### config.mk
export PLATFORM = ihp-sg13g2
export DESIGN_NAME = uart_rx_ctrl
export DESIGN_NICKNAME = d
export VERILOG_FILES = /design/src/rtl/uart_pkg.sv /design/src/rtl/uart_baud_tick.sv /design/src/rtl/uart_rx_ctrl.sv
export SDC_FILE = /design/constraint.sdc
export NUM_CORES = 1
export LEC_CHECK = 0
export BUFFER_PORTS_ARGS = -buffer_cell sg13g2_buf_2
export CAP_MARGIN = 40
export CORE_MARGIN = 22
export CORE_UTILIZATION = 45
export CTS_BUF_LIST = sg13g2_buf_4
export CTS_CLUSTER_SIZE = 7
export DETAILED_ROUTE_END_ITERATION = 10
export HOLD_SLACK_MARGIN = 0.12
export SYNTH_ARGS = -nofsm -noshare
export SYNTH_HDL_FRONTEND = slang
export SYNTH_HIERARCHICAL = 1
export SYNTH_SLANG_ARGS = --single-unit
### constraint.sdc
create_clock -name clk -period 2.9 [get_ports clk]
set_input_delay 0.145 -clock clk [delete_from_list [all_inputs] [get_ports clk]]
set_output_delay 0.145 -clock clk [all_outputs]
set_load 0.02 [all_outputs]
### src/rtl/uart_pkg.sv
// rtl/uart_pkg.sv - shared types and framing constants for the UART receive path
package uart_pkg;

    typedef enum logic [2:0] {
        IDLE    = 3'd0,
        START   = 3'd1,
        DATA    = 3'd2,
        STOP    = 3'd3,
        WAIT_HI = 3'd4
    } rx_state_t;

    localparam int OVS         = 16;
    localparam int MID_SAMPLE  = 7;
    localparam int LAST_SAMPLE = 15;
    localparam int DATA_BITS   = 8;

endpackage

### src/rtl/uart_baud_tick.sv
// rtl/uart_baud_tick.sv - 16x oversample tick generator from clk and a runtime divisor
module uart_baud_tick #(
    parameter int DIV_W = 16
) (
    input  logic             clk,
    input  logic             rst_n,
    input  logic             en,
    input  logic [DIV_W-1:0] baud_div,
    output logic             tick
);

    logic [DIV_W-1:0] cnt;
    logic [DIV_W-1:0] div_q;
    logic [DIV_W-1:0] div_in;
    logic [DIV_W-1:0] cur_max;

    assign div_in = (baud_div == '0) ? DIV_W'(1) : baud_div;

    // The divisor is sampled live only at the start of a period, so a change lands at the next wrap.
    assign cur_max = (cnt == '0) ? div_in : div_q;
    assign tick    = en && (cnt == cur_max - DIV_W'(1));

    always_ff @(posedge clk or negedge rst_n) begin
        if (!rst_n) begin
            cnt   <= '0;
            div_q <= DIV_W'(1);
        end else if (!en) begin
            cnt <= '0;
        end else begin
            if (cnt == '0) begin
                div_q <= div_in;
            end
            cnt <= tick ? '0 : cnt + DIV_W'(1);
        end
    end

endmodule

### src/rtl/uart_rx_ctrl.sv
// rtl/uart_rx_ctrl.sv - UART receive sequencer: rx sync, 8N1 framing, show-ahead byte FIFO
module uart_rx_ctrl
    import uart_pkg::*;
#(
    parameter int DIV_W      = 16,
    parameter int FIFO_DEPTH = 4
) (
    input  logic                          clk,
    input  logic                          rst_n,
    input  logic                          en,
    input  logic [DIV_W-1:0]              baud_div,
    input  logic                          rx,
    output logic [7:0]                    dout,
    output logic                          dout_valid,
    input  logic                          dout_ready,
    output logic [$clog2(FIFO_DEPTH):0]   fifo_count,
    output logic                          busy,
    output logic                          frame_err,
    output logic                          overrun
);

    localparam int AW = $clog2(FIFO_DEPTH);
    localparam int CW = AW + 1;

    logic            rx_meta;
    logic            rx_s;
    logic            tick;
    rx_state_t       state;
    logic [3:0]      cnt;
    logic [2:0]      bit_idx;
    logic [7:0]      shreg;
    logic            push_req;
    logic [7:0]      push_data;

    logic [7:0]      mem [FIFO_DEPTH];
    logic [AW-1:0]   wr_ptr;
    logic [AW-1:0]   rd_ptr;
    logic            full;
    logic            pop;
    logic            do_push;

    always_ff @(posedge clk or negedge rst_n) begin
        if (!rst_n) begin
            rx_meta <= 1'b1;
            rx_s    <= 1'b1;
        end else begin
            rx_meta <= rx;
            rx_s    <= rx_meta;
        end
    end

    uart_baud_tick #(
        .DIV_W (DIV_W)
    ) u_baud_tick (
        .clk      (clk),
        .rst_n    (rst_n),
        .en       (en),
        .baud_div (baud_div),
        .tick     (tick)
    );

    always_ff @(posedge clk or negedge rst_n) begin
        if (!rst_n) begin
            state     <= IDLE;
            cnt       <= '0;
            bit_idx   <= '0;
            shreg     <= '0;
            push_req  <= 1'b0;
            push_data <= '0;
            frame_err <= 1'b0;
        end else begin
            push_req  <= 1'b0;
            frame_err <= 1'b0;
            if (!en) begin
                state   <= IDLE;
                cnt     <= '0;
                bit_idx <= '0;
            end else if (tick) begin
                case (state)
                    IDLE: begin
                        if (!rx_s) begin
                            state <= START;
                            cnt   <= '0;
                        end
                    end
                    START: begin
                        if (cnt == 4'(MID_SAMPLE)) begin
                            // A start bit that is gone by mid-bit is treated as line noise.
                            if (!rx_s) begin
                                state   <= DATA;
                                cnt     <= '0;
                                bit_idx <= '0;
                            end else begin
                                state <= IDLE;
                            end
                        end else begin
                            cnt <= cnt + 4'd1;
                        end
                    end
                    DATA: begin
                        if (cnt == 4'(LAST_SAMPLE)) begin
                            shreg <= {rx_s, shreg[7:1]};
                            cnt   <= '0;
                            if (bit_idx == 3'(DATA_BITS - 1)) begin
                                state <= STOP;
                            end else begin
                                bit_idx <= bit_idx + 3'd1;
                            end
                        end else begin
                            cnt <= cnt + 4'd1;
                        end
                    end
                    STOP: begin
                        if (cnt == 4'(LAST_SAMPLE)) begin
                            cnt <= '0;
                            if (rx_s) begin
                                push_req  <= 1'b1;
                                push_data <= shreg;
                                state     <= IDLE;
                            end else begin
                                frame_err <= 1'b1;
                                state     <= WAIT_HI;
                            end
                        end else begin
                            cnt <= cnt + 4'd1;
                        end
                    end
                    WAIT_HI: begin
                        if (rx_s) begin
                            state <= IDLE;
                        end
                    end
                    default: state <= IDLE;
                endcase
            end
        end
    end

    assign busy       = (state != IDLE);
    assign dout_valid = (fifo_count != '0);
    assign dout       = mem[rd_ptr];
    assign full       = (fifo_count == CW'(FIFO_DEPTH));
    assign pop        = dout_valid && dout_ready;

    // A simultaneous pop frees the slot, so a push into a full queue is still accepted.
    assign do_push    = push_req && (!full || pop);

    always_ff @(posedge clk or negedge rst_n) begin
        if (!rst_n) begin
            for (int i = 0; i < FIFO_DEPTH; i++) begin
                mem[i] <= '0;
            end
            wr_ptr     <= '0;
            rd_ptr     <= '0;
            fifo_count <= '0;
            overrun    <= 1'b0;
        end else begin
            overrun <= push_req && full && !pop;
            if (do_push) begin
                mem[wr_ptr] <= push_data;
                wr_ptr      <= wr_ptr + AW'(1);
            end
            if (pop) begin
                rd_ptr <= rd_ptr + AW'(1);
            end
            if (do_push && !pop) begin
                fifo_count <= fifo_count + CW'(1);
            end else if (pop && !do_push) begin
                fifo_count <= fifo_count - CW'(1);
            end
        end
    end

endmodule

# [After elaboration in Yosys (flattened, before gate mapping)]
# Cells that the tools add are included.
# W data, S select, Z words.
[word_totals] register_bits=102 elab_cells=122
[classes] n_addsub=8 order_cmp=3 eq_ne=20 n_mux=46 bitwise_logic=2 reduce_logical=24
[ops] operator="$mux W16" n=4
[ops] operator="$mux W3" n=17
[ops] operator="$bwmux W32" n=1
[ops] operator="$logic_not A16 Y1" n=2
[ops] operator="$mux W8" n=3
[ops] operator="$ne A3 B3 Y1 const B" n=8
[ops] operator="$mux W4" n=5
[ops] operator="$add A16 B1 Y16 const B" n=1
[ops] operator="$bmux W8 S2" n=1
[ops] operator="$demux W8 S2" n=1
[ops] operator="$eq A16 B16 Y1" n=1
[ops] operator="$sub A16 B1 Y16 const B" n=1
[ops] operator="$pmux W3 S5" n=1
[ops] operator="$pmux W4 S3" n=1
[ops] operator="$mux W1" n=10
[ops] operator="$eq A3 B3 Y1 const B" n=3
[ops] operator="$logic_and A1 B1 Y1" n=8
[ops] operator="$reduce_and A7 Y1" n=1
[ops] operator="$add A3 B1 Y3 const B" n=2
[ops] operator="$eq A3 B2 Y1 const B" n=2
[ops] operator="$ge A3 B3 Y1 const B" n=2
[ops] operator="$not A2 Y3" n=2
[ops] operator="$pmux W3 S2" n=1
[ops] operator="$reduce_and A6 Y1" n=1
[ops] operator="other kinds (20)" n=24

# [Depth between registers and ports, before layout]
# Gate-level depths: netlist (run 1).
[logic_depth] depth_word=8 depth_mapped=16

# [Modules after synthesis]
# The synthesis (run 1) kept the hierarchy.
[by_module_without_submodules] mod="uart_rx_ctrl" instances=1 cells_each=264 area_each_um2=5978.3 seq_area_each_um2=3429.2
[by_module_without_submodules] mod="uart_baud_tick" instances=1 cells_each=269 area_each_um2=4559.5 seq_area_each_um2=1567.6

# [Worst setup path before layout (run 1)]
# OpenSTA, ideal clock, no wires.
[synth_timing] kind="flip-flop to flip-flop" from="register u_baud_tick.cnt[1]" to="register push_data[0]" arrival_ps=2115 required_ps=2782 setup_slack_ps=667 path_stages_with_launch=15 n_path_buf=2 path_cell_list="dfrbpq_1 > nor4_2 > nand4_1 > buf_4 > mux2_1 > nand2b_1 > nor4_2 > mux2_1 > a21oi_1 > and4_1 > nand2b_2 > nor2_2 > nand4_1 > buf_2 > mux2_1"
[synth_between] elab_chain_cells=6
[synth_lines] item="start: declaration" line="uart_baud_tick.sv:12" rtl="logic [DIV_W-1:0] cnt;"
[synth_lines] item="start signal: assignment" line="uart_baud_tick.sv:33" rtl="cnt <= tick ? '0 : cnt + DIV_W'(1);"
[synth_lines] item="$logic_not A16 Y1" line="uart_baud_tick.sv:20" rtl="assign cur_max = (cnt == '0) ? div_in : div_q;"
[synth_lines] item="$mux W16"
[synth_lines] item="$sub A16 B1 Y16" line="uart_baud_tick.sv:21" rtl="assign tick = en && (cnt == cur_max - DIV_W'(1));"
[synth_lines] item="$eq A16 B16 Y1 (*)" line="uart_baud_tick.sv:21"
[synth_lines] item="$logic_and A1 B1 Y1 (*)" line="uart_baud_tick.sv:21"
[synth_lines] item="via tick" line="uart_rx_ctrl.sv:27" rtl="logic tick;"
[synth_lines] item="$reduce_and A5 Y1 (no source line) (*)"
[synth_lines] item="end signal: assignment" line="uart_rx_ctrl.sv:118" rtl="push_data <= shreg;"
[synth_lines] item="end: declaration" line="uart_rx_ctrl.sv:33" rtl="logic [7:0] push_data;"
# The timed path passes the listed nets; every way through them passes the cells marked *.
# A chain may end at the register's enable or synchronous reset.

# [Final worst setup path (run 1)]
[layout_timing] from="register u_baud_tick.cnt[14]" to="register push_data[2]"
# The elaborated chain is that of the path after synthesis.

==> flow_summary.json, run 1 <==
{
  "outcome": "finished, violations left",
  "violations": "max-fanout violations",
  "gp_congestion": 0.500,
  "synth_comb_area_leader": "multiplexers",
  "synth.yosys.seq_area_share_pct": 47.4,
  "ys_ff_latch": 102,
  "die_area_um2": 38800,
  "drv_slew": 0,
  "postCtsSetupBuffers": 0,
  "ant_nets": 0,
  "cts_tree": "done",
  "dp_hpwl_um": 13100,
  "synth_top_area_share_pct": 47.4,
  "wire_per_inst_um": 27.5,
  "p_leak_nw": 796,
  "yosys_warnings": 4,
  "routed_via_density": 6.64,
  "fin_worst_skew_ns": 0.0107,
  "grt_max_degree": 17,
  "fp.dieH_um": 197,
  "period_share_pct": 89.7,
  "hold_viol": 0,
  "cts-root-buf": "buf_4",
  "p_sw_share_pct": 19.6,
  "vias": 4154,
  "rows": 40,
  "cts.sinks": 102,
  "cp.required_ns": 3.08,
  "synth_top_area_cell": "dfrbpq_1",
  "core_area_um2": 23100,
  "avgSynthCellArea_um2": 19.8,
  "numCtsBuffers": 17,
  "synthTopCellsByArea": "dfrbpq_1 (47%), mux2_1 (15%), xnor2_1 (3.3%)",
  "max_cap_violations": 0,
  "period_minus_slack_ns": 2.60,
  "track_usage_pct": 6.19,
  "clk_latency_ns": 0.31,
  "synth_fp_nets": 554,
  "clock_path_buffers": 2,
  "grt_pass1_wl_um": 28300,
  "synthMuxAreaShare_pct": 17.9,
  "hold_class": "in2reg",
  "final_common_cell": "dfrbpq_1",
  "taps": 0,
  "diodes": 0,
  "whs_ns": 0.157,
  "p_seq_share_pct": 68.0,
  "dpl_cell_area_um2": 10800,
  "io_pins": 36,
  "grt_pass1_vias": 4405,
  "synthXorXnorAreaFrac_pct": 5.51,
  "route.detailed.drc": 0,
  "endpoint_kind": "flip-flop",
  "max_freq_mhz": 385,
  "worstPathArrival_ns": 2.78,
  "tightestPinTransition_ns": 0.443,
  "setup_ws_ns": 0.299,
  "nets": 639,
  "antenna_found_initial": 0,
  "ir_drop_mv": 4.97,
  "die_w_um": 197,
  "dp_slack_ns": 0.143,
  "p_per_area_nw_per_um2": 266,
  "totalWireLength_um": 17200,
  "first_pass_iters": 4,
  "crit_type": "reg2reg",
  "synth_simple_gate_area_share_pct": 17.5,
  "final_cell_mix": "dfrbpq_1 (102), mux2_1 (87), nand2_1 (40), buf_2 (39), buf_1 (35)",
  "combPwrFrac_pct": 14.4,
  "r2r_slack_ns": 0.30,
  "cp_max_fo": 8,
  "drt_iter0_drc": 188,
  "cts.clk_slew.worst_paths_ns": 0.05,
  "p_clk_share_pct": 17.6,
  "drive_above_1_share_pct": 13.7,
  "area_growth_pct": 7.56,
  "intPower_mw": 2.42,
  "io_buffers": 35,
  "drv_fanout": 1,
  "setup_viol": 0,
  "synth_cell_type_count": 39,
  "finalInstanceArea_um2": 11300,
  "start_util_pct": 45.7,
  "overflow": 0,
  "synth_area_um2": 10500,
  "fin_util_pct": 49.1,
  "htreeDepth": 4,
  "start_kind": "flip-flop",
  "relSlewSlack_pct": 82.3,
  "syn_inst": 533,
  "tns_ns": 0,
  "synth_compound_area_share_pct": 7.54,
  "rsz0062_at_grt": "false",
  "switchingPower_mw": 0.590
}
==> path summary, 6_finish.rpt <==
| path | startpoint | endpoint | cells past startpoint |
|---|---|---|---|
| worst max-delay path | u_baud_tick/cnt[14] | push_data[2] | 15 |
| worst min-delay path | baud_div[0] | u_baud_tick/div_q[0] | 3 |
| worst max register to register | u_baud_tick/cnt[14] | push_data[2] | 15 |
| worst min register to register | rx_meta | rx_s | 0 |
| max in group asynchronous | rst_n | mem[13] | 4 |
| min in group asynchronous | rst_n | u_baud_tick/cnt[6] | 2 |
==> final cells by class <==
| class | instances | area [um2] |
|---|---|---|
| Multi-Input combinational cell | 394 | 5100 |
| Clock inverter | 10 | 54.4 |
| Sequential cell | 102 | 5000 |
| Clock buffer | 17 | 247 |
| Timing Repair Buffer | 89 | 853 |
| Fill cell | 1291 | 11700 |
| Inverter | 14 | 83.5 |
==> Yosys cell counts <==
cell type	count
a21o_1	9
a21oi_1	25
a21oi_2	11
a221oi_1	7
a22oi_1	6
and2_1	8
and3_1	4
and4_1	9
buf_1	7
buf_16	2
buf_2	4
buf_4	6
buf_8	4
dfrbpq_1	102
inv_1	12
inv_2	1
inv_4	1
mux2_1	87
mux4_1	8
nand2_1	40
nand2_2	2
nand2b_1	15
nand2b_2	1
nand3_1	20
nand3b_1	3
nand4_1	6
nor2_1	24
nor2_2	3
nor2b_1	8
nor3_1	12
nor3_2	2
nor4_1	9
nor4_2	8
o21ai_1	14
or2_1	6
or3_1	6
or4_1	1
xnor2_1	24
xor2_1	16
==> cell families (layout without fill, tap and decap cells) <==
family	after synthesis	after routing
muxes	95	95
DFF	102	102
xor gates and xnor gates	40	40
buffers and inverters	37	130
and+or+nand+nor	187	187
AOI/OAI and AO/OA	72	72
==> stage by stage <==
step                std cells  total power [mW]
floorplan                 533              2.38
global placement          584              2.49
detailed placement        584              2.49
CTS                       626              3.03
global route              626              3.13
finish                    626              3.01
==> critical path: stages, from the launching register on <==
cell,delay (ns)
dfrbpq_1,0.25
nor4_2,0.19
nand4_1,0.15
buf_2,0.14
buf_2,0.14
mux2_1,0.16
xor2_1,0.11
or3_1,0.16
a221oi_1,0.18
and3_1,0.15
and4_2,0.20
nand2b_2,0.11
nor2_2,0.10
nand4_1,0.13
buf_2,0.16
mux2_1,0.15
==> layer usage <==
| metal | GRT usage (%) | vias up | routed length [um] |
|---|---|---|---|
| Metal1 | - | 2182 | - |
| Metal2 | 15.5 | 1909 | 9470 |
| Metal3 | 9.79 | 63 | 7470 |
| Metal4 | 0.0575 | 0 | 276 |
| Metal5 | 0 | - | 0 |
==> state kept, by name, indices dropped and copies added, names as in the netlist, 2 cells and up <==
name / cells
wr_ptr: 2
u_baud_tick/cnt: 16
push_data: 8
mem: 32
shreg: 8
cnt: 4
bit_idx: 3
fifo_count: 3
rd_ptr: 2
state: 3
u_baud_tick/div_q: 16
==> power by group through the flow <==
stage / clock (mW) / sequential, mW / combinational (mW)
2_1_floorplan: 0 / 2.06 / 0.326
3_3_place_gp: 0 / 2.08 / 0.411
3_5_place_dp: 0 / 2.08 / 0.419
4_1_cts: 0.552 / 2.05 / 0.433
5_1_grt: 0.598 / 2.06 / 0.477
6_report: 0.531 / 2.05 / 0.434
==> what timing repair did <==
item | CTS | global route
gates resized for setup | 0 | 5
hold buffers | 15 | 0
setup endpoints to repair | 0 | 8
endpoints found under the hold margin | 18 | 0
Note: power is estimated with default switching activity, not from simulation.
==> inputs of run 2 (changes only) <==
--- a/config.mk
+++ b/config.mk
@@ -7,6 +7,7 @@
 export LEC_CHECK = 0
 export BUFFER_PORTS_ARGS = -buffer_cell sg13g2_buf_2
 export CAP_MARGIN = 40
+export CORE_ASPECT_RATIO = 1.1
 export CORE_MARGIN = 22
 export CORE_UTILIZATION = 45
 export CTS_BUF_LIST = sg13g2_buf_4
==> run 2 against run 1 <==
Against the previous run: the flow still finishes with violations (max-fanout violations); core utilization up 0.056 points; clock power about the same; first-iteration DRC count up 11%; design area up 0.16%; critical path depth unchanged; hold slack better by 0.0012 ns; sequential power about the same; largest power group unchanged.
==> flow_summary.json, run 2 (synthesized netlist as in run 1, its figures left out) <==
{
  "taps": 0,
  "crit_type": "reg2reg",
  "tightestPinTransition_ns": 0.601,
  "start_util_pct": 45.6,
  "grt.busiest_layer": "Metal2",
  "fin_worst_skew_ns": 0.00803,
  "core_area_um2": 23100,
  "rsz0062_at_grt": "false",
  "first_pass_iters": 4,
  "clk_latency_ns": 0.30,
  "io_pins": 36,
  "hold_viol": 0,
  "grt_util_metal2_pct": 15.9,
  "grt_max_degree": 17,
  "period_minus_slack_ns": 2.71,
  "largest-register": "mem",
  "wire_per_inst_um": 27.3,
  "largest_register_ffs": 32,
  "area_growth_pct": 7.73,
  "routed_via_density": 6.75,
  "rows": 42,
  "cp_max_fo": 8,
  "drv_fanout": 1,
  "period_share_pct": 93.3,
  "endpoint_kind": "flip-flop",
  "drive_above_1_share_pct": 13.3,
  "vias": 4224,
  "overflow": 0,
  "fp.dieH_um": 205,
  "p_leak_nw": 791,
  "multiInputGateArea_um2": 5100,
  "cp.required_ns": 3.08,
  "nets": 639,
  "worstPathArrival_ns": 2.88,
  "final_cell_mix": "dfrbpq_1 (102), mux2_1 (87), nand2_1 (40), buf_2 (36), buf_1 (36)",
  "relSlewSlack_pct": 76.0,
  "track_usage_pct": 6.10,
  "setup_viol": 0,
  "grt_pass1_vias": 4455,
  "tns_ns": 0,
  "fillers": 1316,
  "cts_tree": "done",
  "top_regs": "mem (32), u_baud_tick/cnt (16), u_baud_tick/div_q (16)",
  "start_kind": "flip-flop",
  "hold_class": "in2reg",
  "totalWireLength_um": 17100,
  "p_per_area_nw_per_um2": 265,
  "cts.clk_slew.worst_paths_ns": 0.05,
  "route.detailed.drc": 0,
  "gp_congestion": 0.504,
  "numCtsBuffers": 17,
  "grtUsagemetal3_pct": 9.17,
  "drt_iter0_drc": 208,
  "final_common_cell": "dfrbpq_1",
  "metal4_usage_pct": 0.116,
  "die_w_um": 190,
  "max_freq_mhz": 369,
  "cts.sinks": 102,
  "clock_path_buffers": 2,
  "cts-root-buf": "buf_4",
  "drv_slew": 0,
  "htreeDepth": 4,
  "outcome": "finished, violations left",
  "ant_nets": 0,
  "grt_pass1_wl_um": 28100,
  "io_buffers": 35,
  "dp_hpwl_um": 12800,
  "violations": "max-fanout violations",
  "ir_drop_mv": 3.47,
  "diodes": 0,
  "antenna_found_initial": 0,
  "finalPower_mw": 3.01,
  "max_cap_violations": 0,
  "postCtsSetupBuffers": 0,
  "seq_area_um2": 5000,
  "die_area_um2": 38800
}
## run 2: cell types whose count changed in the layout (fill, tap and decap cells not counted), sizes merged
cell         before  now
buf              91   90
dlygate4sd3      15   16
## run 2: worst paths after layout
check / to / cells past startpoint / slack [ns] / startpoint
max: push_data[0] / 15 / 0.19 / u_baud_tick/cnt[9]
min: u_baud_tick/div_q[0] / 3 / 0.16 / baud_div[0]
max reg2reg: push_data[0] / 15 / 0.19 / u_baud_tick/cnt[9]
min reg2reg: rx_s / 0 / 0.20 / rx_meta
max in group asynchronous: mem[3] / 5 / 1.65 / rst_n
min in group asynchronous: bit_idx[0] / 2 / 0.46 / rst_n
## run 2: report_power, final
| part | internal (mW) | switching (mW) | total, mW |
|---|---|---|---|
| combinational | 0.207 | 0.222 | 0.429 |
| clock | 0.225 | 0.304 | 0.530 |
| sequential | 1.99 | 0.0598 | 2.05 |
| total | 2.42 | 0.586 | 3.01 |
## run 2: layout make-up
| type | count | share of cell area, % |
|---|---|---|
| multi-input cells | 394 | 44.9 |
| inverters | 14 | 0.735 |
| clock inverters | 10 | 0.479 |
| clock buffers | 17 | 2.17 |
| flip-flops and latches | 102 | 44.0 |
| repair buffers | 89 | 7.69 |
## run 2: what timing repair did
action | CTS | global route
endpoints found under the setup margin | 0 | 8
gates resized for setup | 0 | 1
hold endpoints to repair | 19 | 0
hold buffers | 16 | 0
## run 2: per-layer routing
metal	wire length [um]	part of all wire (%)
Metal4	294	1.7
Metal5	0	0
Metal3	7220	42
Metal2	9560	56
## run 2: critical path: stages (launching register included)
cell and delay [ns]:
dfrbpq_1 0.30, nor4_2 0.14, nand4_1 0.14, buf_1 0.19
buf_1 0.15, mux2_1 0.17, xor2_1 0.12, or3_1 0.16
a221oi_1 0.18, and3_1 0.16, and4_1 0.21, nand2b_2 0.13
nor2_2 0.10, nand4_1 0.12, buf_2 0.16, mux2_1 0.15
## run 2: metrics by stage
stage          hold WS, ns  instances  area, um2  utilization, %  worst slack [ns]
2_1_floorplan        0.184        533      10500               -             0.667
3_3_place_gp         0.185        583      10800            46.7             0.254
3_5_place_dp         0.186        583      10800            46.7             0.167
4_1_cts              0.135        626      11400            49.2             0.147
5_1_grt              0.142        626      11400            49.2           0.00732
6_report             0.158        626      11400            49.2             0.194
==> inputs of run 3 (changes only) <==
--- a/config.mk
+++ b/config.mk
@@ -5,9 +5,9 @@
 export SDC_FILE = /design/constraint.sdc
 export NUM_CORES = 1
 export LEC_CHECK = 0
+export ABC_AREA = 1
 export BUFFER_PORTS_ARGS = -buffer_cell sg13g2_buf_2
 export CAP_MARGIN = 40
-export CORE_ASPECT_RATIO = 1.1
 export CORE_MARGIN = 22
 export CORE_UTILIZATION = 45
 export CTS_BUF_LIST = sg13g2_buf_4
==> run 3 against run 2 <==
Against the previous run: the flow still finishes with violations (max-fanout violations); register-to-register slack got worse by 0.14 ns; wire length decreased by 1.4%; design area decreased by 2.1%; count of clock-buffer cells in the layout unchanged; first-iteration DRC count increased by 1.4%; total power increased by 7.2%; setup slack got worse by 0.14 ns; global-route usage about the same; critical path type unchanged.
==> flow_summary.json, run 3 <==
{
  "dpl.cell_count": 742,
  "route.detailed.drc": 0,
  "holdPathStages": 3,
  "track_usage_pct": 6.12,
  "nets": 820,
  "post-synth-top-count-cell": "nand2_1",
  "drv_slew": 0,
  "netlist_top_cells_count": "nand2_1 (161), dfrbpq_1 (102), o21ai_1 (69)",
  "numCtsBuffers": 17,
  "synth_top_area_share_pct": 49.7,
  "area_growth_pct": 10.5,
  "synth_top_area_cell": "dfrbpq_1",
  "grt_pass1_vias": 4689,
  "io_buffers": 35,
  "violations": "max-fanout violations",
  "cp.required_ns": 3.08,
  "synth_fp_nets": 702,
  "diodes": 0,
  "synth.yosys.seq_area_share_pct": 49.7,
  "die_w_um": 194,
  "dr_wl_metal4_um": 391,
  "period_share_pct": 98.0,
  "largest-register": "mem",
  "totalWireLength_um": 16800,
  "ir_drop_mv": 4.84,
  "cp_max_fo": 6,
  "rsz0062_at_grt": "true",
  "period_minus_slack_ns": 2.84,
  "min_to": "u_baud_tick/div_q[14]",
  "final_cell_mix": "nand2_1 (158), dfrbpq_1 (90), inv_1 (76), buf_1 (73), o21ai_1 (69)",
  "max_freq_mhz": 352,
  "cts.sinks": 102,
  "relSlewSlack_pct": 88.5,
  "start_util_pct": 45.7,
  "wire_per_inst_um": 20.9,
  "endpoint_kind": "flip-flop",
  "overflow": 0,
  "dp_slack_ns": 0.0382,
  "ys.flop_type": "dfrbpq_1",
  "antenna_found_initial": 0,
  "top_regs": "mem (32), u_baud_tick/cnt (16), u_baud_tick/div_q (16)",
  "cts.clk_slew.worst_paths_ns": 0.05,
  "drv_fanout": 1,
  "start_kind": "flip-flop",
  "outcome": "finished, violations left",
  "io_pins": 36,
  "largest_register_ffs": 32,
  "htreeDepth": 4,
  "syn_inst": 681,
  "hold_class": "in2reg",
  "rr_worst_depth": 27,
  "routed_via_density": 5.93,
  "cts_tree": "done",
  "worstPathArrival_ns": 3.02,
  "setup_viol": 0,
  "hold_start": "baud_div[14]",
  "clk_latency_ns": 0.30,
  "dp_hpwl_um": 12600,
  "tns_ns": 0,
  "vias": 4787,
  "rows": 39,
  "tightestPinTransition_ns": 0.288,
  "r2r_start": "u_baud_tick/cnt[1]",
  "avgSynthCellArea_um2": 14.8,
  "drive_above_1_share_pct": 16.2,
  "synthTopCellsByArea": "dfrbpq_1 (50%), nand2_1 (12%), o21ai_1 (6.2%)",
  "wl_metal2_um": 8960,
  "ant_nets": 0,
  "grt_pass1_wl_um": 26800,
  "setup_ws_ns": 0.0572,
  "fp.dieH_um": 194,
  "final_common_cell": "nand2_1",
  "ys_ff_latch": 102,
  "die_area_um2": 37500,
  "max_cap_violations": 0,
  "taps": 0,
  "fin_worst_skew_ns": 0.0102,
  "drt_iter0_drc": 211,
  "fillers": 1293,
  "synth_area_um2": 10100,
  "synth_cell_type_count": 31,
  "first_pass_iters": 4,
  "yosys_warnings": 4,
  "final_cell_count_no_fill": 807,
  "clock_path_buffers": 2,
  "grt_max_degree": 17,
  "p_leak_nw": 727,
  "timing.rr.end": "state[2]",
  "gp_congestion": 0.480,
  "r2r_slack_ns": 0.06,
  "wl_metal3_um": 7480,
  "cts-root-buf": "buf_4",
  "crit_type": "reg2reg",
  "hold_viol": 0,
  "p_per_area_nw_per_um2": 290,
  "core_area_um2": 22000
}
-- run 3: cell count changes in the layout (fill, tap and decap cells not counted), sizes merged, moves of 9 or more --
cell,delta
nor4,-14
dlygate4sd3,-13
o21ai,+55
mux2,-86
buf,+45
nor2,+33
a21oi,+10
and4,-9
xor2,-10
inv,+57
nand2,+135
nor2b,+20
nand3,+16
-- run 3: layout make-up --
| class | instances | area [um2] | area share [%] |
|---|---|---|---|
| multi-input combinational | 486 | 4380 | 39.4 |
| inverter | 71 | 399 | 3.59 |
| timing repair buffer | 121 | 1020 | 9.19 |
| clock buffer | 17 | 247 | 2.22 |
| clock inverter | 10 | 54.4 | 0.490 |
| sequential | 102 | 5020 | 45.1 |
-- run 3: critical path, stage by stage, from the launching register on --
cell      delay [ns]
dfrbpq_2        0.20
nor2_2          0.08
nand2_2         0.06
nor2_2          0.11
nand2_2         0.12
nor2b_2         0.07
nand2_2         0.06
nand2_2         0.05
nand3_1         0.15
nor2_2          0.11
nand3_1         0.16
nor3_2          0.15
nand3_1         0.18
buf_1           0.12
nand2_1         0.05
xnor2_1         0.10
nand2_1         0.09
nor2b_2         0.06
nand2_1         0.06
nor2b_2         0.05
nand3_1         0.14
inv_2           0.08
o21ai_1         0.07
nand2_2         0.06
nand2_2         0.06
nor2_2          0.11
buf_1           0.10
o21ai_1         0.05
-- run 3: cell families (layout without fill, tap and decap cells) --
group,count (synthesis),count (layout),share of synthesized area (%)
mux,1,1,0.180
xor+xnor,26,26,3.75
buf+inv,93,219,7.09
compound gates,128,128,11.9
flops,102,102,49.7
simple gates,331,331,27.4
-- run 3: worst max path at each step --
stage	from	endpoint	slack [ns]	cells past startpoint
2_1_floorplan	u_baud_tick/cnt[9]	shreg[7]	0.47	24
3_3_place_gp	u_baud_tick/cnt[7]	push_data[4]	0.14	24
3_5_place_dp	u_baud_tick/cnt[9]	push_data[3]	0.04	24
4_1_cts	u_baud_tick/cnt[9]	push_data[3]	0.02	24
5_1_grt	u_baud_tick/cnt[1]	state[2]	-0.18	27
6_report	u_baud_tick/cnt[1]	state[2]	0.06	27
-- run 3: repair_timing --
action                                  CTS  global route
endpoints found under the setup margin    0            39
setup buffers                             0            35
gates resized for setup                   0            29
hold buffers                              3             0
endpoints found under the hold margin     6             0
-- run 3: per-stage QoR --
stage / hold slack [ns] / total power, mW / area [um2] / util (%)
floorplan: 0.184 / 2.49 / 10100 / -
global placement: 0.186 / 2.68 / 10400 / 47.3
detailed placement: 0.187 / 2.70 / 10400 / 47.3
CTS: 0.132 / 3.23 / 10800 / 48.9
global route: 0.134 / 3.38 / 11100 / 50.5
finish: 0.156 / 3.23 / 11100 / 50.5
-- run 3: where the power goes --
group          switching [mW]  internal, mW  total [mW]
Clock                   0.310         0.225       0.536
Sequential             0.0506          2.00        2.05
Combinational           0.399         0.237       0.636
Total                   0.759          2.47        3.23
-- run 3: per-layer routing --
| metal | part of all wire (%) | global-route usage [%] | vias up |
|---|---|---|---|
| Metal4 | 2.3 | 0.0609 | 2 |
| Metal2 | 53 | 14.9 | 2186 |
| Metal3 | 44 | 10.1 | 77 |
| Metal5 | 0.030 | 0 | - |
| Metal1 | - | - | 2522 |
